===== config.mk =====
export PLATFORM = asap7
export DESIGN_NAME = writeback_unit
export DESIGN_NICKNAME = d
export VERILOG_FILES = /design/src/rtl/cpu_pkg.sv /design/src/rtl/wb_fifo.sv /design/src/rtl/writeback_unit.sv
export SDC_FILE = /design/constraint.sdc
export NUM_CORES = 1
export LEC_CHECK = 0
export BUFFER_PORTS_ARGS = -buffer_cell BUFx2_ASAP7_75t_R
export CAP_MARGIN = 20
export CORE_ASPECT_RATIO = 0.5
export CORE_UTILIZATION = 30
export CORNER = TC
export DETAILED_ROUTE_END_ITERATION = 6
export PLACE_DENSITY_LB_ADDON = 0.2
export SYNTH_ARGS = -nofsm -noshare
export SYNTH_HDL_FRONTEND = slang
export SYNTH_HIERARCHICAL = 1
export SYNTH_MINIMUM_KEEP_SIZE = 0
export SYNTH_SLANG_ARGS = --single-unit

===== constraint.sdc =====
# times in ps, capacitances in fF
create_clock -name clk -period 640 [get_ports clk]
set_input_delay 128 -clock clk [delete_from_list [all_inputs] [get_ports clk]]
set_output_delay 128 -clock clk [all_outputs]
set_load 5 [all_outputs]

===== src/rtl/cpu_pkg.sv =====
// rtl/cpu_pkg.sv - shared register-file types for the writeback path
package cpu_pkg;

   localparam int NUM_REGS = 16;

   typedef logic [3:0]  reg_idx_t;
   typedef logic [31:0] word_t;

   typedef struct packed {
      reg_idx_t index;
      word_t    data;
   } wb_req_t;

endpackage


===== src/rtl/wb_fifo.sv =====
// rtl/wb_fifo.sv - synchronous FIFO of writeback requests
// Pointers carry an extra wrap bit so full and empty are distinguishable.
module wb_fifo
   import cpu_pkg::*;
#(
   parameter int DEPTH = 4,
   parameter int AW    = $clog2(DEPTH)
) (
   input  logic    i_clk,
   input  logic    i_rst_n,
   input  logic    i_push,
   input  wb_req_t i_push_data,
   input  logic    i_pop,
   output wb_req_t o_pop_data,
   output logic    o_full,
   output logic    o_empty
);

   wb_req_t         r_mem [DEPTH];
   logic   [AW:0]   r_wr_ptr;
   logic   [AW:0]   r_rd_ptr;

   always_ff @(posedge i_clk or negedge i_rst_n) begin
      if (!i_rst_n) begin
         r_wr_ptr <= '0;
         r_rd_ptr <= '0;
      end else begin
         if (i_push) r_wr_ptr <= r_wr_ptr + {{AW{1'b0}}, 1'b1};
         if (i_pop)  r_rd_ptr <= r_rd_ptr + {{AW{1'b0}}, 1'b1};
      end
   end

   always_ff @(posedge i_clk) begin
      if (i_push) r_mem[r_wr_ptr[AW-1:0]] <= i_push_data;
   end

   assign o_pop_data = r_mem[r_rd_ptr[AW-1:0]];
   assign o_empty    = (r_wr_ptr == r_rd_ptr);
   assign o_full     = (r_wr_ptr[AW] != r_rd_ptr[AW]) &&
                       (r_wr_ptr[AW-1:0] == r_rd_ptr[AW-1:0]);

   a_no_push_full: assert property (@(posedge i_clk) disable iff (!i_rst_n) !(i_push && o_full));
   a_no_pop_empty: assert property (@(posedge i_clk) disable iff (!i_rst_n) !(i_pop && o_empty));

endmodule


===== src/rtl/writeback_unit.sv =====
// rtl/writeback_unit.sv - ALU/load writeback arbiter with RAW scoreboard
// Optional WRITEBACK_BYPASS_EN adds same-cycle bypass outputs.
module writeback_unit
   import cpu_pkg::*;
#(
   parameter int LQ_DEPTH = 4
) (
   input  logic        clk,
   input  logic        rst_async_n,
   input  logic        alu_valid,
   output logic        alu_ready,
   input  logic [3:0]  alu_index,
   input  logic [31:0] alu_data,
   input  logic        mem_valid,
   output logic        mem_ready,
   input  logic [3:0]  mem_index,
   input  logic [31:0] mem_data,
   input  logic        issue_en,
   input  logic [3:0]  issue_index,
   input  logic [3:0]  query_a_index,
   input  logic [3:0]  query_b_index,
   input  logic [3:0]  query_c_index,
   output logic        pending_a,
   output logic        pending_b,
   output logic        pending_c,
`ifdef WRITEBACK_BYPASS_EN
   output logic        bypass_a,
   output logic        bypass_b,
   output logic        bypass_c,
   output logic [31:0] bypass_data,
`endif
   output logic        write_en,
   output logic [3:0]  write_index,
   output logic [31:0] write
);

   localparam int LQ_AW = $clog2(LQ_DEPTH);

   wb_req_t               w_head;
   wb_req_t               w_sel;
   logic                  w_full;
   logic                  w_empty;
   logic                  w_push;
   logic                  w_pop;
   logic                  w_alu_acc;
   logic                  w_sel_valid;

   logic                  r_write_en;
   reg_idx_t              r_write_index;
   word_t                 r_write;
   logic [NUM_REGS-1:0]   r_pending;

   wb_fifo #(.DEPTH(LQ_DEPTH), .AW(LQ_AW)) u_load_q (
      .i_clk       (clk),
      .i_rst_n     (rst_async_n),
      .i_push      (w_push),
      .i_push_data ({mem_index, mem_data}),
      .i_pop       (w_pop),
      .o_pop_data  (w_head),
      .o_full      (w_full),
      .o_empty     (w_empty)
   );

   // A full queue always drains first so loads cannot be starved by the ALU.
   assign alu_ready   = !w_full;
   assign mem_ready   = !w_full;
   assign w_push      = mem_valid && !w_full;
   assign w_alu_acc   = alu_valid && !w_full;
   assign w_pop       = w_full || (!alu_valid && !w_empty);
   assign w_sel_valid = w_alu_acc || w_pop;
   assign w_sel       = w_alu_acc ? wb_req_t'({alu_index, alu_data}) : w_head;

   always_ff @(posedge clk or negedge rst_async_n) begin
      if (!rst_async_n) begin
         r_write_en    <= 1'b0;
         r_write_index <= '0;
         r_write       <= '0;
      end else begin
         r_write_en <= w_sel_valid && (w_sel.index != '0);
         if (w_sel_valid && (w_sel.index != '0)) begin
            r_write_index <= w_sel.index;
            r_write       <= w_sel.data;
         end
      end
   end

   // Set beats clear when decode re-issues the register being written back.
   always_ff @(posedge clk or negedge rst_async_n) begin
      if (!rst_async_n) begin
         r_pending <= '0;
      end else begin
         for (int i = 1; i < NUM_REGS; i++) begin
            if (issue_en && (issue_index == reg_idx_t'(i)))
               r_pending[i] <= 1'b1;
            else if (r_write_en && (r_write_index == reg_idx_t'(i)))
               r_pending[i] <= 1'b0;
         end
         r_pending[0] <= 1'b0;
      end
   end

   assign write_en    = r_write_en;
   assign write_index = r_write_index;
   assign write       = r_write;

`ifdef WRITEBACK_BYPASS_EN
   assign bypass_a    = r_write_en && (r_write_index == query_a_index) && (query_a_index != '0);
   assign bypass_b    = r_write_en && (r_write_index == query_b_index) && (query_b_index != '0);
   assign bypass_c    = r_write_en && (r_write_index == query_c_index) && (query_c_index != '0);
   assign bypass_data = r_write;
   assign pending_a   = r_pending[query_a_index] && !bypass_a;
   assign pending_b   = r_pending[query_b_index] && !bypass_b;
   assign pending_c   = r_pending[query_c_index] && !bypass_c;
`else
   assign pending_a   = r_pending[query_a_index];
   assign pending_b   = r_pending[query_b_index];
   assign pending_c   = r_pending[query_c_index];
`endif

endmodule


===== asap7_excerpts/config.mk =====
# Some lines of asap7/config.mk
# The design's config.mk overrides what is set with ?=.
export DONT_USE_CELLS          = *x1p*_ASAP7* *xp*_ASAP7*
export DONT_USE_CELLS          += SDF* ICG*
export MIN_ROUTING_LAYER       ?= M2
export MIN_CLK_ROUTING_LAYER   ?= M4
export MAX_ROUTING_LAYER       ?= M7

===== asap7_excerpts/tech.lef =====
# Some lines of asap7/lef/asap7_tech_1x_201209.lef
LAYER M2
  TYPE ROUTING ;
  DIRECTION HORIZONTAL ;
  WIDTH 0.018 ;
  PITCH 0.045 0.036 ;
END M2
LAYER M3
  TYPE ROUTING ;
  DIRECTION VERTICAL ;
  PITCH 0.036 ;
  WIDTH 0.018 ;
END M3
LAYER M4
  TYPE ROUTING ;
  DIRECTION HORIZONTAL ;
  PITCH 0.048 ;
  WIDTH 0.024 ;
END M4
LAYER M5
  TYPE ROUTING ;
  DIRECTION VERTICAL ;
  PITCH 0.048 ;
  WIDTH 0.024 ;
END M5
LAYER M6
  TYPE ROUTING ;
  DIRECTION HORIZONTAL ;
  PITCH 0.064 ;
  WIDTH 0.032 ;
END M6
LAYER M7
  TYPE ROUTING ;
  DIRECTION VERTICAL ;
  PITCH 0.064 ;
  WIDTH 0.032 ;
  TYPE ROUTING ;
  DIRECTION VERTICAL ;
END M7
# Some lines of asap7/lef/asap7sc7p5t_28_R_1x_220121a.lef
SITE asap7sc7p5t
  CLASS CORE ;
  SIZE 0.054 BY 0.270 ;
END asap7sc7p5t

===== asap7_excerpts/setRC.tcl =====
# Some lines of asap7/setRC.tcl
# kohm/um and fF/um, for estimates until the routed wires are extracted.
set_layer_rc -layer M2 -resistance 4.62311E-02 -capacitance 1.84542E-01
set_layer_rc -layer M3 -resistance 3.63251E-02 -capacitance 1.53955E-01
set_layer_rc -layer M4 -resistance 2.03083E-02 -capacitance 1.89434E-01
set_layer_rc -layer M5 -resistance 1.93005E-02 -capacitance 1.71593E-01
set_layer_rc -layer M6 -resistance 1.18619E-02 -capacitance 1.76146E-01
set_layer_rc -layer M7 -resistance 1.25311E-02 -capacitance 1.47030E-01
set_wire_rc -signal -resistance 3.23151E-02 -capacitance 1.73323E-01
set_wire_rc -clock -resistance 5.13971E-02 -capacitance 1.44549E-01

===== asap7_excerpts/cells.lib =====
/* Parts of the Liberty data used for synthesis and timing (excerpt, values as in the source).
   Cells: for some kinds of gate, the type with the most instances after synthesis of the first run.
   Some cells of the worst setup path after layout of the first run are included. Delay tables are
   given for some arcs of that path. The other tables are samples, cut to their first index points.
   All files have the units and conditions of the first. Other cells, attributes and tables are
   omitted. */
/* asap7/lib/NLDM/asap7sc7p5t_AO_RVT_TT_nldm_211120.lib.gz */
library (asap7sc7p5t_AO_RVT_TT_nldm_211120) {
  delay_model : table_lookup;
  capacitive_load_unit (1,ff);
  leakage_power_unit : "1pW";
  time_unit : "1ps";
  voltage_unit : "1V";
  nom_temperature : 25;
  nom_voltage : 0.7;
  operating_conditions (PVT_0P7V_25C) {
    process : 1;
    temperature : 25;
    voltage : 0.7;
  }
  lu_table_template (delay_template_7x7_x1) {
    variable_1 : input_net_transition;
    variable_2 : total_output_net_capacitance;
  }
  cell (AO21x1_ASAP7_75t_R) {
    area : 0.08748;
    leakage_power () {
      value : 121.333;
    }
    pin (Y) {
      direction : output;
      function : "(A1 * A2) + (B)";
    }
    pin (A1) {
      direction : input;
      capacitance : 0.556025;
    }
    pin (A2) {
      direction : input;
      capacitance : 0.57002;
    }
    pin (B) {
      direction : input;
      capacitance : 0.570737;
    }
  }
  cell (AOI21x1_ASAP7_75t_R) {
    area : 0.11664;
    pin (Y) {
      direction : output;
      function : "(!A1 * !B) + (!A2 * !B)";
      timing () {
        related_pin : "A2";
        timing_sense : negative_unate;
        timing_type : combinational;
        cell_fall (delay_template_7x7_x1) {
          index_1 ("5, 10, 20, 40, 80, 160, 320");
          index_2 ("0.36, 0.72, 1.44, 2.88, 5.76, 11.52, 23.04");
          values ( \
            "6.73673, 7.811, 9.91174, 14.0489, 22.2616, 38.611, 71.2848", \
            "7.90629, 9.02455, 11.1392, 15.2868, 23.5011, 39.8788, 72.515", \
            "9.68339, 10.9649, 13.3614, 17.7008, 25.9404, 42.3269, 74.9015", \
            "12.2613, 13.8808, 16.7794, 21.8327, 30.7354, 47.1422, 79.8268", \
            "15.6422, 17.7701, 21.5903, 27.9274, 38.5339, 56.5924, 89.5696", \
            "19.6547, 22.5813, 27.8031, 36.315, 50.07, 71.9554, 108.557", \
            "24.397, 28.3656, 35.4219, 46.8271, 65.4933, 93.9671, 138.275" \
          );
        }
      }
    }
    pin (A1) {
      direction : input;
      capacitance : 1.11252;
    }
    pin (A2) {
      direction : input;
      capacitance : 0.963289;
    }
    pin (B) {
      direction : input;
      capacitance : 1.13437;
    }
  }
}
/* asap7/lib/NLDM/asap7sc7p5t_INVBUF_RVT_TT_nldm_220122.lib.gz */
library (asap7sc7p5t_INVBUF_RVT_TT_nldm_211120) {
  lu_table_template (delay_template_7x7_x1) {
    variable_1 : input_net_transition;
    variable_2 : total_output_net_capacitance;
  }
  cell (BUFx10_ASAP7_75t_R) {
    area : 0.20412;
    pin (Y) {
      direction : output;
      function : "A";
      timing () {
        related_pin : "A";
        timing_sense : positive_unate;
        timing_type : combinational;
        cell_rise (delay_template_7x7_x1) {
          index_1 ("5, 10, 20, 40, 80, 160, 320");
          index_2 ("5.76, 11.52, 23.04, 46.08, 92.16, 184.32, 368.64");
          values ( \
            "19.7543, 22.9101, 28.3216, 38.2094, 57.3799, 95.3904, 171.286", \
            "21.4268, 24.5801, 29.9864, 39.885, 59.0502, 97.078, 172.979", \
            "24.9886, 28.1147, 33.5254, 43.3769, 62.5371, 100.559, 176.467", \
            "31.2305, 34.4001, 39.7424, 49.6565, 68.8049, 106.845, 182.744", \
            "39.9578, 43.2775, 48.8141, 58.7507, 77.9199, 115.952, 191.761", \
            "51.815, 55.4452, 61.2113, 71.3263, 90.4453, 128.637, 204.205", \
            "66.8494, 71.0219, 77.3301, 87.8187, 106.78, 144.551, 220.366" \
          );
        }
      }
    }
    pin (A) {
      direction : input;
      capacitance : 1.20694;
    }
  }
  cell (INVx1_ASAP7_75t_R) {
    area : 0.04374;
    leakage_power () {
      value : 51.1588;
    }
    pin (Y) {
      direction : output;
      function : "!A";
    }
    pin (A) {
      direction : input;
      capacitance : 0.619928;
    }
  }
}
/* asap7/lib/NLDM/asap7sc7p5t_OA_RVT_TT_nldm_211120.lib.gz */
library (asap7sc7p5t_OA_RVT_TT_nldm_211120) {
  power_lut_template (power_template_7x7_x1) {
    variable_1 : input_transition_time;
    variable_2 : total_output_net_capacitance;
  }
  cell (OA21x2_ASAP7_75t_R) {
    area : 0.10206;
    leakage_power () {
      value : 177.822;
    }
    pin (Y) {
      direction : output;
      function : "(A1 * B) + (A2 * B)";
      internal_power () {
        related_pin : "B";
        when : "(!A1 * A2)";
        rise_power (power_template_7x7_x1) {
          index_1 ("5, 10, 20");
          index_2 ("1.44, 2.88, 5.76");
          values ( \
            "0.171632, 0.179926, 0.188341", \
            "0.167973, 0.176017, 0.184647", \
            "0.163838, 0.167562, 0.176935" \
          );
        }
      }
    }
    pin (A1) {
      direction : input;
      capacitance : 0.554684;
    }
    pin (A2) {
      direction : input;
      capacitance : 0.584891;
    }
    pin (B) {
      direction : input;
      capacitance : 0.572654;
    }
  }
}
/* asap7/lib/NLDM/asap7sc7p5t_SEQ_RVT_TT_nldm_220123.lib */
library (asap7sc7p5t_SEQ_RVT_TT_nldm_220123) {
  lu_table_template (delay_template_7x7) {
    variable_1 : input_net_transition;
    variable_2 : total_output_net_capacitance;
  }
  power_lut_template (passive_power_template_7x1) {
    variable_1 : input_transition_time;
  }
  cell (DFFASRHQNx1_ASAP7_75t_R) {
    area : 0.37908;
    pin (QN) {
      direction : output;
      function : "IQN";
      timing () {
        related_pin : "CLK";
        timing_sense : non_unate;
        timing_type : rising_edge;
        cell_rise (delay_template_7x7) {
          index_1 ("5, 10, 20, 40, 80, 160, 320");
          index_2 ("0.72, 1.44, 2.88, 5.76, 11.52, 23.04, 46.08");
          values ( \
            "51.286, 56.4726, 65.0016, 79.1087, 103.387, 149.391, 240.437", \
            "53.0107, 58.1956, 66.7304, 80.8384, 105.117, 151.12, 242.151", \
            "56.3661, 61.5683, 70.0939, 84.197, 108.496, 154.343, 245.679", \
            "61.9452, 67.1315, 75.668, 89.7751, 114.05, 160.054, 251.087", \
            "69.8395, 75.034, 83.5705, 97.6775, 121.97, 167.944, 259.157", \
            "80.5917, 85.7686, 94.3048, 108.414, 132.658, 178.637, 269.669", \
            "94.6007, 99.7828, 108.309, 122.414, 146.703, 192.672, 283.54" \
          );
        }
      }
    }
    pin (CLK) {
      direction : input;
      capacitance : 0.462899;
    }
    pin (D) {
      direction : input;
      capacitance : 0.561679;
    }
    pin (RESETN) {
      direction : input;
      capacitance : 0.73979;
    }
    pin (SETN) {
      direction : input;
      capacitance : 1.07945;
    }
    ff (IQN,IQNN) {
      clear : "!SETN";
      clocked_on : "CLK";
      next_state : "!D";
      preset : "!RESETN";
    }
  }
  cell (DFFHQNx1_ASAP7_75t_R) {
    area : 0.2916;
    leakage_power () {
      value : 229.737;
    }
    pin (QN) {
      direction : output;
      function : "IQN";
    }
    pin (CLK) {
      direction : input;
      capacitance : 0.474736;
      internal_power () {
        when : "(!D * !QN)";
        fall_power (passive_power_template_7x1) {
          index_1 ("5, 10, 20");
          values ( \
            "0.573837, 0.570405, 0.564506" \
          );
        }
      }
    }
    pin (D) {
      direction : input;
      capacitance : 0.558822;
    }
    ff (IQN,IQNN) {
      clocked_on : "CLK";
      next_state : "!D";
    }
  }
}
/* asap7/lib/NLDM/asap7sc7p5t_SIMPLE_RVT_TT_nldm_211120.lib.gz */
library (asap7sc7p5t_SIMPLE_RVT_TT_nldm_211120) {
  cell (NAND2x1_ASAP7_75t_R) {
    area : 0.08748;
    leakage_power () {
      value : 91.2355;
    }
    pin (Y) {
      direction : output;
      function : "(!A) + (!B)";
    }
    pin (A) {
      direction : input;
      capacitance : 0.990183;
    }
    pin (B) {
      direction : input;
      capacitance : 0.990331;
    }
  }
}

# ---- Word-level counts from Yosys, hierarchy flattened
# Memories as Yosys holds them, arrays and structs flattened.
# Cells that the tools add are included.
dict set report totals {
  regBits 58
  mem_bits_rw 144
  inputBits 93
  output_inout_bits 42
  wordCells 154
  mem_count 1
}
dict set report op_classes {
  n_addsub 2
  order_cmp 3
  eq_ne 33
  n_mux 39
  n_reduce_logical 56
}
# name words word_bits rd rd_ports_with_merged_regs wr line_no
set mem_list {}
lappend mem_list {u_load_q.r_mem 4 36 1 0 1 wb_fifo.sv:19} ;# wb_req_t r_mem [DEPTH];
# cell count
set ops {}
lappend ops {{equality test 4 bit, second input constant} 16}
lappend ops {{two-way mux 36 bit} 1}
lappend ops {{logical AND 1 bit} 35}
lappend ops {{two-way mux 1 bit} 35}
lappend ops {{equality test 4 x 3 -> 1 bit, second input constant} 8}
lappend ops {{nonzero test 2 bit} 15}
lappend ops {{equality test 4 x 2 -> 1 bit, second input constant} 4}
lappend ops {{< comparator 4 x 5 -> 1 bit, second input constant} 3}
lappend ops {{binary-select mux 1 bit (select 4 bit)} 3}
lappend ops {{equality test 4 x 1 -> 1 bit, second input constant} 2}
lappend ops {{adder 3 x 1 -> 3 bit, second input constant} 2}
lappend ops {{nonzero test 4 bit} 1}
lappend ops {{equality test 3 bit} 1}
lappend ops {{logical NOT 1 bit} 3}
lappend ops {{equality test 2 bit} 1}
lappend ops {{logical OR 1 bit} 2}
lappend ops {{!= test 1 bit} 1}

# ---- Logic depth before layout (Yosys ltp)
# Gate-level depths: netlist of the first run.
dict set report depth {
  depth_word 7
  mapped_depth 12
  mapped_depth_nobuf 7
}

# ---- By module
# The synthesis of the first run kept the hierarchy.
# module instances cells_each area_each_um2 seq_area_each_um2
set by_module_without_submodules {}
lappend by_module_without_submodules {wb_fifo 1 826 104.043 44.265}
lappend by_module_without_submodules {writeback_unit 1 451 55.375 19.712}

# ---- Worst setup path after synthesis of the first run
# OpenSTA, ideal clock, no wires.
dict set report synth_path {
  path_type {input port to output port}
  startpoint {in query_a_index[0]}
  endpoint {out pending_a}
  t_arrival_ps 267.2
  required_ps 512.0
  path_slack_ps 244.8
  path_stages 5
  n_path_buf 1
  cell_sequence {BUFx2 > INVx1 > OA211x2 > OA211x2 > AO211x2}
}
dict set report synth_between {
  elab_chain_cells 2
}
# element line_no
set synth_lines {}
lappend synth_lines {{start, declared} writeback_unit.sv:20} ;# input logic [3:0] query_a_index,
lappend synth_lines {{binary-select mux 1 bit (select 4 bit)} writeback_unit.sv:115} ;# assign pending_a = r_pending[query_a_index];
lappend synth_lines {{two-way mux 1 bit (implied by the code)} writeback_unit.sv:115}
lappend synth_lines {{end, declared} writeback_unit.sv:23} ;# output logic pending_a,
# No other way between the ends. The select of a mux whose other input is x is not followed.

# ---- Cells and area after synthesis of the first run, for the excerpt's cell types
# cell count total_area_um2
set synth_cell_usage {}
lappend synth_cell_usage {INVx1 210 9.185}
lappend synth_cell_usage {DFFHQNx1 144 41.990}
lappend synth_cell_usage {AO21x1 121 10.585}
lappend synth_cell_usage {OA21x2 112 11.431}
lappend synth_cell_usage {NAND2x1 99 8.661}
lappend synth_cell_usage {DFFASRHQNx1 58 21.987}
lappend synth_cell_usage {AOI21x1 34 3.966}
lappend synth_cell_usage {{other types (31)} 499 51.613}
lappend synth_cell_usage {total 1277 159.418}

# ---- Slew, load and delay along the final worst setup path of the first run
# Extracted parasitics: loads include the wires, and delays are computed at the effective capacitance, not at the whole load.
dict set report layout_launch {
  path_type {flip-flop to flip-flop}
  launch_clock_arrival_ps 82.1
}
# cell pins edges wire_delay_in_ps input_slew_ps load_fF arc_delay_ps out_arrival_ps
set layout_path_arcs {}
lappend layout_path_arcs {DFFASRHQNx1 {CLK -> QN} {rise -> rise} 0.0 15.4 2.23 64.6 146.7}
lappend layout_path_arcs {BUFx10 {A -> Y} {rise -> rise} 0.1 33.8 81.98 38.8 185.6}
lappend layout_path_arcs {NAND2x1 {B -> Y} {rise -> fall} 35.2 141.3 0.50 16.4 237.2}
lappend layout_path_arcs {OA211x2 {B -> Y} {fall -> fall} 0.0 25.2 0.69 40.0 277.3}
lappend layout_path_arcs {AO21x1 {B -> Y} {fall -> fall} 0.1 13.8 2.05 28.2 305.5}
lappend layout_path_arcs {OR4x1 {A -> Y} {fall -> fall} 0.3 20.7 0.86 35.8 341.6}
lappend layout_path_arcs {AO21x2 {B -> Y} {fall -> fall} 0.1 14.8 23.74 62.6 404.3}
lappend layout_path_arcs {NAND3x2 {C -> Y} {fall -> rise} 6.3 96.1 33.10 108.9 519.5}
lappend layout_path_arcs {BUFx3 {A -> Y} {rise -> rise} 5.8 178.5 8.52 54.4 579.6}
lappend layout_path_arcs {AOI21x1 {A2 -> Y} {rise -> fall} 0.8 33.0 0.82 13.2 593.6}
dict set report layout_capture {
  t_arrival_ps 593.7
  required_ps 715.0
  path_slack_ps 121.4
}

==> results of run 1 <==
-- layout make-up --
cell class | count | area (sq um) | area share
Timing Repair Buffer | 152 | 11.58 | 0.06711
Sequential cell | 202 | 63.98 | 0.3709
Tap cell | 151 | 4.403 | 0.02553
Clock buffer | 19 | 4.695 | 0.02722
Clock inverter | 4 | 0.9623 | 0.005579
Multi-Input combinational cell | 746 | 74.85 | 0.4339
Inverter | 214 | 9.492 | 0.05502
Tie cell | 58 | 2.537 | 0.01471
-- worst register-to-register path, stage by stage, from the launching register on --
cell and delay [ps]:
DFFASRHQNx1 65, BUFx10 39, NAND2x1 52, OA211x2 40
AO21x1 28, OR4x1 36, AO21x2 63, NAND3x2 115
BUFx3 60, AOI21x1 14
-- flip-flops by register name (all words and copies together) (netlist names) --
| register | cells |
|---|---|
| u_load_q/r_mem | 144 |
| write | 32 |
| r_pending | 15 |
| write_index | 4 |
| u_load_q/r_rd_ptr | 3 |
| u_load_q/r_wr_ptr | 3 |
| write_en | 1 |
-- per-stage QoR --
step / setup WS [ps] / util
final: 121.4 / 0.3270
after global routing: 98.49 / 0.3270
after CTS: 133.2 / 0.3270
after detailed placement: 138.2 / 0.3163
after global placement: 139.8 / 0.3163
after floorplan: 244.8 / -
-- layer usage --
metal | global-route usage | vias to the layer above
M1 | - | 4493
M2 | 0.1708 | 6348
M3 | 0.1408 | 646
M4 | 0.01686 | 164
M5 | 0.02005 | 4
M6 | 0 | 0
M7 | 0 | -
-- power by group through the flow --
stage | Sequential [mW] | Combinational, mW | Clock, mW
floorplan | 0.836 | 1.23 | 0
global placement | 0.859 | 1.33 | 0
detailed placement | 0.860 | 1.34 | 0
CTS | 0.848 | 1.34 | 0.309
global route | 0.857 | 1.41 | 0.319
finish | 0.846 | 1.34 | 0.305
-- cells in the final DEF (no fill, tap or decap), types with 6 or more instances in the layout --
| cell | count |
|---|---|
| INVx1 | 209 |
| DFFHQNx1 | 144 |
| BUFx2 | 136 |
| AO21x1 | 121 |
| OA21x2 | 112 |
| NAND2x1 | 99 |
| OR3x1 | 81 |
| OA211x2 | 63 |
| DFFASRHQNx1 | 58 |
| TIEHIx1 | 58 |
| NOR2x1 | 43 |
| OAI21x1 | 40 |
| OR4x1 | 39 |
| AND4x1 | 36 |
| AOI21x1 | 34 |
| AND5x1 | 33 |
| BUFx3 | 15 |
| AND3x1 | 11 |
| BUFx16f | 11 |
| AO32x1 | 8 |
| XNOR2x2 | 6 |
-- synthesized netlist by cell type --
| library cell | instances | share of area |
|---|---|---|
| INVx1 | 210 | 0.058 |
| DFFHQNx1 | 144 | 0.26 |
| AO21x1 | 121 | 0.066 |
| OA21x2 | 112 | 0.072 |
| NAND2x1 | 99 | 0.054 |
| OR3x1 | 81 | 0.044 |
| BUFx2 | 68 | 0.031 |
| OA211x2 | 63 | 0.046 |
| DFFASRHQNx1 | 58 | 0.14 |
| NOR2x1 | 43 | 0.024 |
| OAI21x1 | 40 | 0.029 |
| OR4x1 | 39 | 0.025 |
| AND4x1 | 36 | 0.023 |
| AOI21x1 | 34 | 0.025 |
| AND5x1 | 33 | 0.024 |
| BUFx3 | 23 | 0.013 |
| AND3x1 | 11 | 0.0060 |
| BUFx6f | 11 | 0.010 |
| AO32x1 | 8 | 0.0059 |
| BUFx12f | 8 | 0.013 |
| XNOR2x2 | 6 | 0.0060 |
| AND2x2 | 3 | 0.0016 |
| AO211x2 | 3 | 0.0044 |
| AO22x2 | 3 | 0.0027 |
| BUFx4f | 3 | 0.0022 |
| OR5x1 | 3 | 0.0022 |
| INVx2 | 2 | 0.00073 |
| TIEHIx1 | 2 | 0.00055 |
| AND3x4 | 1 | 0.0013 |
| AO21x2 | 1 | 0.00064 |
| INVx3 | 1 | 0.00046 |
| INVx5 | 1 | 0.00064 |
| NAND2x2 | 1 | 0.00091 |
| NAND3x2 | 1 | 0.0018 |
| NOR2x2 | 1 | 0.00091 |
| OR2x2 | 1 | 0.00055 |
| OR3x2 | 1 | 0.00064 |
| XOR2x2 | 1 | 0.0010 |
-- cell families (layout without fill, tap and decap cells) --
logic type | count (synthesis) | in the layout | synth area share
other | 2 | 58 | 0.0005487
buffers and inverters | 327 | 389 | 0.1286
and+or+nand+nor | 354 | 354 | 0.2105
AOI/OAI and AO/OA | 385 | 385 | 0.2520
DFF | 202 | 202 | 0.4013
xor gates and xnor gates | 7 | 7 | 0.007042
-- worst paths after layout --
path                                                  startpoint                        end  slack [ps]  cells past startpoint
worst max-delay path            u_load_q/r_rd_ptr[1]$_DFFE_PN0P_      write[16]$_DFFE_PN0P_         121                      9
worst min-delay path                                 rst_async_n  r_pending[13]$_DFFE_PN0P_          50                      1
worst max register to register  u_load_q/r_rd_ptr[1]$_DFFE_PN0P_      write[16]$_DFFE_PN0P_         121                      9
worst min register to register             write[13]$_DFFE_PN0P_      write[13]$_DFFE_PN0P_          57                      1
max in group asynchronous                            rst_async_n      write[23]$_DFFE_PN0P_         477                      2
min in group clk                           write[13]$_DFFE_PN0P_      write[13]$_DFFE_PN0P_          57                      1
==> reports/metrics.csv, run 1 <==
metric,value,unit
drive_above_1_share,0.2710,
p_clk_frac,0.123,
grt_overflow,0,
rows,60,
final_nets,1481,
wl_m2,1545,microns
wl_m3,1822,microns
stdcell_area,172.5,sq um
die_x,34.60,microns
gp_congestion,0.5624,
drv_slew,0,
ctsResizeCount,0,
synth_area_per_cell,0.1248,sq um
final_cell_count_no_fill,1546,
hold_ws,49.87,ps
vias_per_cell,7.539,
powerDensity,14440,nW/um^2
grt_max_degree,112,
vias,11660,
crit_required,715,ps
crit_arrival,594,ps
drt-total-wl,3876,microns
endpoint_kind,register,
dr.first_iter.drc_count,273,
syn-instance-count,1277,
clkTransAtPathRegs,15,ps
maxCapViolCount,0,
ys.warnings.count,33,
rsz0062_at_grt,false,
hold_viol_final,0,
path_max_fanout,92,
power_frac_comb,0.538,
p_leak,126.4,nW
diodes,0,
clock-sinks,202,
fin_skew,9.494,ps
ys_seq_area_frac,0.4013,
timing.final.crit_share,0.8104,
io_pins,135,
relSlewSlack,0.3524,
cts_made_buffers,14,
netlist_area,159.4,sq um
cts_root_buf,BUFx8,
grt_pass1_wl,5794,microns
clockBufferDepth,3,
highest_layer,M6,
postCtsSetupRepairBufs,0,
grtUsageTotal,0.07133,
grt_pass1_vias,10560,
drc,0,
status,completed,
slowest_stage,NAND3x2,
p_int,1.479,mW
routedWlPerCell,2.507,microns
port_buffers,134,
p_switching,1.011,mW
place_inst,1523,
p_total,2.490,mW
crit_path_start_kind,register,
crit_buf_inv,2,
n_fill_cell,2561,
first_pass_iters,4,
hpwl,2607,microns
p_sw_frac,0.4059,
htree_num_levels,1,
setup_violations,0,
core_area,527.5,sq um
areaGrowthSynthToFinish,8.204,%
crit_type,reg2reg,
clkLatencyLatePin,85,ps
hp-class,in2async,
die_area,633.2,sq um
ant_nets,0,
path_cells,BUFx10 > NAND2x1 > OA211x2 > AO21x1 > OR4x1 > AO21x2 > NAND3x2 > BUFx3 > AOI21x1,
slowest_delay,109,ps
cts_tree,built,
dieHeight,18.30,microns
fmax,1928,MHz
layout_min_cycle_time,518.6,ps
ir_drop,5.014,mV
wl_m4,332,microns
tns,0,ps
ys_seq_elements,202,
cts_hold_buf,0,
start_util,0.3022,
postPlaceCellArea,166.8,sq um
ys_types,38,
critPathTopFamily,simple AND/OR/NAND/NOR gates,
worst_pin_slew,207.2,ps
seqPwrFrac,0.340,
(Power assumes the default switching activity.)
==> run 2: changes to the inputs <==
==> constraint.sdc (replaced) <==
# times in ps, capacitances in fF
create_clock -name clk -period 440 [get_ports clk]
set_input_delay 88 -clock clk [delete_from_list [all_inputs] [get_ports clk]]
set_output_delay 88 -clock clk [all_outputs]
set_load 5 [all_outputs]
==> run 2 against run 1 <==
Utilization rose by 0.077 points. Final cell count rose by 0.84%. Register-to-register slack got worse by 94 ps. Sequential share of layout area fell by 0.088 points. Non-clock buffer count rose by 14. Cell area rose by 0.24%. Critical path depth fell by 1. Total power rose by 45%. Worst setup slack got worse by 94 ps.
==> reports/metrics.csv, run 2 (synthesis gave the netlist of run 1 again) <==
metric,value,unit
cts_root_buf,BUFx8,
r2r_cells,8,
ant_nets,0,
p_total,3.602,mW
drt-total-wl,3891,microns
r2r_start,u_load_q/r_rd_ptr[1]$_DFFE_PN0P_,
maxCapViolCount,0,
drive_above_1_share,0.2777,
postCtsSetupRepairBufs,0,
fmax,2424,MHz
clkTransAtPathRegs,16,ps
status,completed,
routedWlPerCell,2.496,microns
fin_skew,9.033,ps
grt_max_degree,113,
clock-sinks,202,
wl_m3,1844,microns
ctsResizeCount,0,
hp-class,in2async,
ir_drop,7.736,mV
clockBufferDepth,3,
gp_congestion,0.5556,
layout_min_cycle_time,412.6,ps
rows,60,
port_buffers,134,
hold_ws,15.22,ps
crit_type,reg2reg,
grt_pass1_wl,5815,microns
hpwl,2631,microns
wl_m4,308,microns
crit_arrival,468,ps
r2r_slack,27,ps
mostFrequentLayoutCell,INVx1,
clkLatencyLatePin,83,ps
endpoint_kind,register,
htree_num_levels,1,
io_pins,135,
dieHeight,18.30,microns
final_cell_mix,"INVx1 (209), DFFHQNx1 (144), BUFx2 (137)",
grt_pass1_vias,10790,
crit_required,496,ps
cts_tree,built,
worst_pin_slew,177.7,ps
drc,0,
dr.first_iter.drc_count,244,
cts_made_buffers,13,
core_area,527.5,sq um
rr_endpoint,write[13]$_DFFE_PN0P_,
rsz0062_at_grt,false,
p_leak,127.9,nW
grt_overflow,0,
n_fill_cell,2517,
die_x,34.60,microns
hold_viol_final,0,
tns,0,ps
relSlewSlack,0.4448,
crit_path_start_kind,register,
vias_per_cell,7.658,
setup_violations,0,
die_area,633.2,sq um
start_util,0.3022,
final_nets,1494,
first_pass_iters,4,
path_max_fanout,39,
cts_hold_buf,0,
powerDensity,20830,nW/um^2
areaGrowthSynthToFinish,8.460,%
drv_slew,0,
grtUsageTotal,0.07156,
wl_m2,1557,microns
vias,11940,
diodes,0,
largest_register_ffs,144,
timing.final.crit_share,0.9377,
-- run 2: how the worst max path moves through the flow --
| stage | start | to | slack, ps |
|---|---|---|---|
| after CTS | u_load_q/r_rd_ptr[1]$_DFFE_PN0P_ | write_index[2]$_DFFE_PN0P_ | 24 |
| final | u_load_q/r_rd_ptr[1]$_DFFE_PN0P_ | write[13]$_DFFE_PN0P_ | 27 |
| after global routing | u_load_q/r_rd_ptr[1]$_DFFE_PN0P_ | write[4]$_DFFE_PN0P_ | 11 |
| after detailed placement | u_load_q/r_rd_ptr[1]$_DFFE_PN0P_ | write_index[2]$_DFFE_PN0P_ | 31 |
| after floorplan | u_load_q/r_wr_ptr[1]$_DFFE_PN0P_ | u_load_q/r_mem[1][10]$_DFFE_PP_ | 65 |
| after global placement | u_load_q/r_rd_ptr[1]$_DFFE_PN0P_ | write_index[2]$_DFFE_PN0P_ | 34 |
-- run 2: power breakdown --
| part | leakage, nW | internal (mW) | switching [mW] |
|---|---|---|---|
| logic | 77.8 | 0.891 | 1.08 |
| registers | 43.2 | 1.05 | 0.184 |
| clock network | 6.83 | 0.203 | 0.198 |
-- run 2: per-layer routing --
metal  vias to the layer above  global-route usage  part of all wire
M7                           -                   0                 0
M6                           0                   0                 0
M5                           0             0.02118             0.047
M4                         156             0.01480             0.079
M3                         683              0.1410              0.47
M2                        6581              0.1727              0.40
M1                        4519                   -                 -
-- run 2: area by class of cell --
class                      count  area (sq um)  area share
timing repair buffer         166         13.03     0.07539
tap                          151         4.403     0.02547
sequential                   202         63.98      0.3700
inverter                     214         9.492     0.05490
multi-input combinational    746         74.85      0.4329
clock buffer                  19         4.301     0.02488
tie                           58         2.537     0.01467
clock inverter                 3        0.3062    0.001771
-- run 2: critical path, stage by stage, from the launching register on --
cell and delay (ps):
DFFASRHQNx1 59, BUFx6f 36, XNOR2x2 48, AND3x1 28, BUFx3 51, OR3x2 57, BUFx3 43, AND5x1 39
AOI21x1 13
-- run 2: per-stage QoR --
| step | area [sq um] | worst slack (ps) | util | cells |
|---|---|---|---|---|
| 2_1_floorplan | 161.9 | 65.49 | - | 1333 |
| 4_1_cts | 172.9 | 23.58 | 0.3278 | 1559 |
| 3_5_place_dp | 168.3 | 30.58 | 0.3190 | 1537 |
| 3_3_place_gp | 168.3 | 34.32 | 0.3190 | 1537 |
| 5_1_grt | 172.9 | 10.63 | 0.3278 | 1559 |
| 6_report | 172.9 | 27.42 | 0.3278 | 1559 |
==> run 3: changes to the inputs <==
--- a/config.mk
+++ b/config.mk
@@ -7,7 +7,7 @@
 export LEC_CHECK = 0
 export BUFFER_PORTS_ARGS = -buffer_cell BUFx2_ASAP7_75t_R
 export CAP_MARGIN = 20
-export CORE_ASPECT_RATIO = 0.5
+export CORE_ASPECT_RATIO = 2
 export CORE_UTILIZATION = 30
 export CORNER = TC
 export DETAILED_ROUTE_END_ITERATION = 6
==> run 3 against run 2 <==
Register-to-register slack better by 13 ps. Flip-flop and latch count unchanged. Clock power about the same. Wire length is 1.5% higher. Die area is the same. Clock skew shrank 2.9 ps.
==> reports/metrics.csv, run 3 (synthesis gave the netlist of run 1 again) <==
metric,value,unit
p_leak,129.0,nW
worst_pin_slew,236.4,ps
io_pins,135,
drv_slew,0,
clockBufferDepth,3,
final_nets,1497,
maxCapViolCount,0,
setup_slack,40.36,ps
dp_slack,48.22,ps
powerDensity,20350,nW/um^2
start_util,0.3027,
ant_nets,0,
htree_num_levels,1,
fin_skew,6.133,ps
largest_register_ffs,144,
layout_min_cycle_time,399.6,ps
grt_pass1_vias,10340,
cts_hold_buf,0,
clkLatencyLatePin,82,ps
first_pass_iters,4,
timing.final.crit_share,0.9083,
final_core_util,0.3342,
ir_drop,5.806,mV
drc,0,
setup_violations,0,
gp_congestion,0.5452,
status,completed,
dieHeight,34.60,microns
areaGrowthSynthToFinish,10.42,%
clock-sinks,202,
port_buffers,134,
final_cell_mix,"INVx1 (209), DFFHQNx1 (144), BUFx2 (135)",
rsz0062_at_grt,false,
p_total,3.582,mW
fmax,2502,MHz
crit_required,511,ps
grtUsageTotal,0.07269,
routedWlPerCell,2.393,microns
drive_above_1_share,0.2787,
core_area,526.6,sq um
grt_pass1_wl,5896,microns
n_fill_cell,2636,
postCtsSetupRepairBufs,0,
vias,11510,
grt_max_degree,113,
diodes,0,
clkTransAtPathRegs,19,ps
die_x,18.30,microns
tns,0,ps
relSlewSlack,0.2611,
vias_per_cell,6.978,
cts_root_buf,BUFx8,
path_max_fanout,35,
crit_type,reg2reg,
mostFrequentLayoutCell,INVx1,
endpoint_kind,register,
grt_overflow,0,
crit_arrival,470,ps
hp-class,in2async,
drt-total-wl,3948,microns
ctsResizeCount,0,
crit_path_start_kind,register,
die_area,633.2,sq um
cts_tree,built,
cts_made_buffers,12,
dr.first_iter.drc_count,245,
stdcell_area,176.0,sq um
postPlaceCellArea,171.4,sq um
hpwl,2739,microns
hold_viol_final,0,
rows,120,
[run 3: layer usage]
layer	vias to the layer above	track usage	wire length (microns)
M1	4524	-	-
M2	6440	0.1624	1536
M3	496	0.1574	2018
M4	54	0.01835	319
M5	0	0.01348	74
M6	0	0	0
M7	-	0	0
[run 3: path summary, 6_finish.rpt]
check,startpoint,to,slack (ps),cells past startpoint
min in group clk,mem_data[28],u_load_q/r_mem[0][28]$_DFFE_PP_,32,2
setup reg to reg,u_load_q/r_rd_ptr[1]$_DFFE_PN0P_,write[14]$_DFFE_PN0P_,40,9
hold / removal,rst_async_n,write[30]$_DFFE_PN0P_,23,1
hold reg to reg,r_pending[1]$_DFFE_PN0P_,r_pending[1]$_DFFE_PN0P_,56,1
max in group asynchronous,rst_async_n,write[17]$_DFFE_PN0P_,310,2
setup / recovery,u_load_q/r_rd_ptr[1]$_DFFE_PN0P_,write[14]$_DFFE_PN0P_,40,9
[run 3: worst max-delay path, stage by stage, from the launching register on]
cell and delay, ps:
DFFASRHQNx1 73, BUFx6f 38, NAND2x1 13, OA211x2 37, AO21x1 28, OR4x1 39, AO21x2 32, NAND3x2 55
BUFx6f 41, AOI21x1 13
[run 3: final cells by class]
cell class / count / area, sq um / share of cell area
timing repair buffer: 170 / 13.56 / 0.07703
tie: 58 / 2.537 / 0.01441
multi-input combinational: 746 / 74.85 / 0.4252
clock inverter: 4 / 0.4228 / 0.002402
clock buffer: 16 / 4.184 / 0.02377
tap: 240 / 6.998 / 0.03976
sequential: 202 / 63.98 / 0.3635
inverter: 214 / 9.492 / 0.05392
[run 3: power breakdown]
part	internal, mW	switching (mW)	leakage, nW
Sequential	1.05	0.187	43.2
Combinational	0.896	1.05	78.8
Clock	0.205	0.198	6.98
[run 3: stage by stage]
step,instances,hold slack [ps]
after floorplan,1333,54.75
after global placement,1630,57.14
after detailed placement,1630,57.16
after CTS,1650,23.67
after global routing,1650,23.35
final,1650,22.91
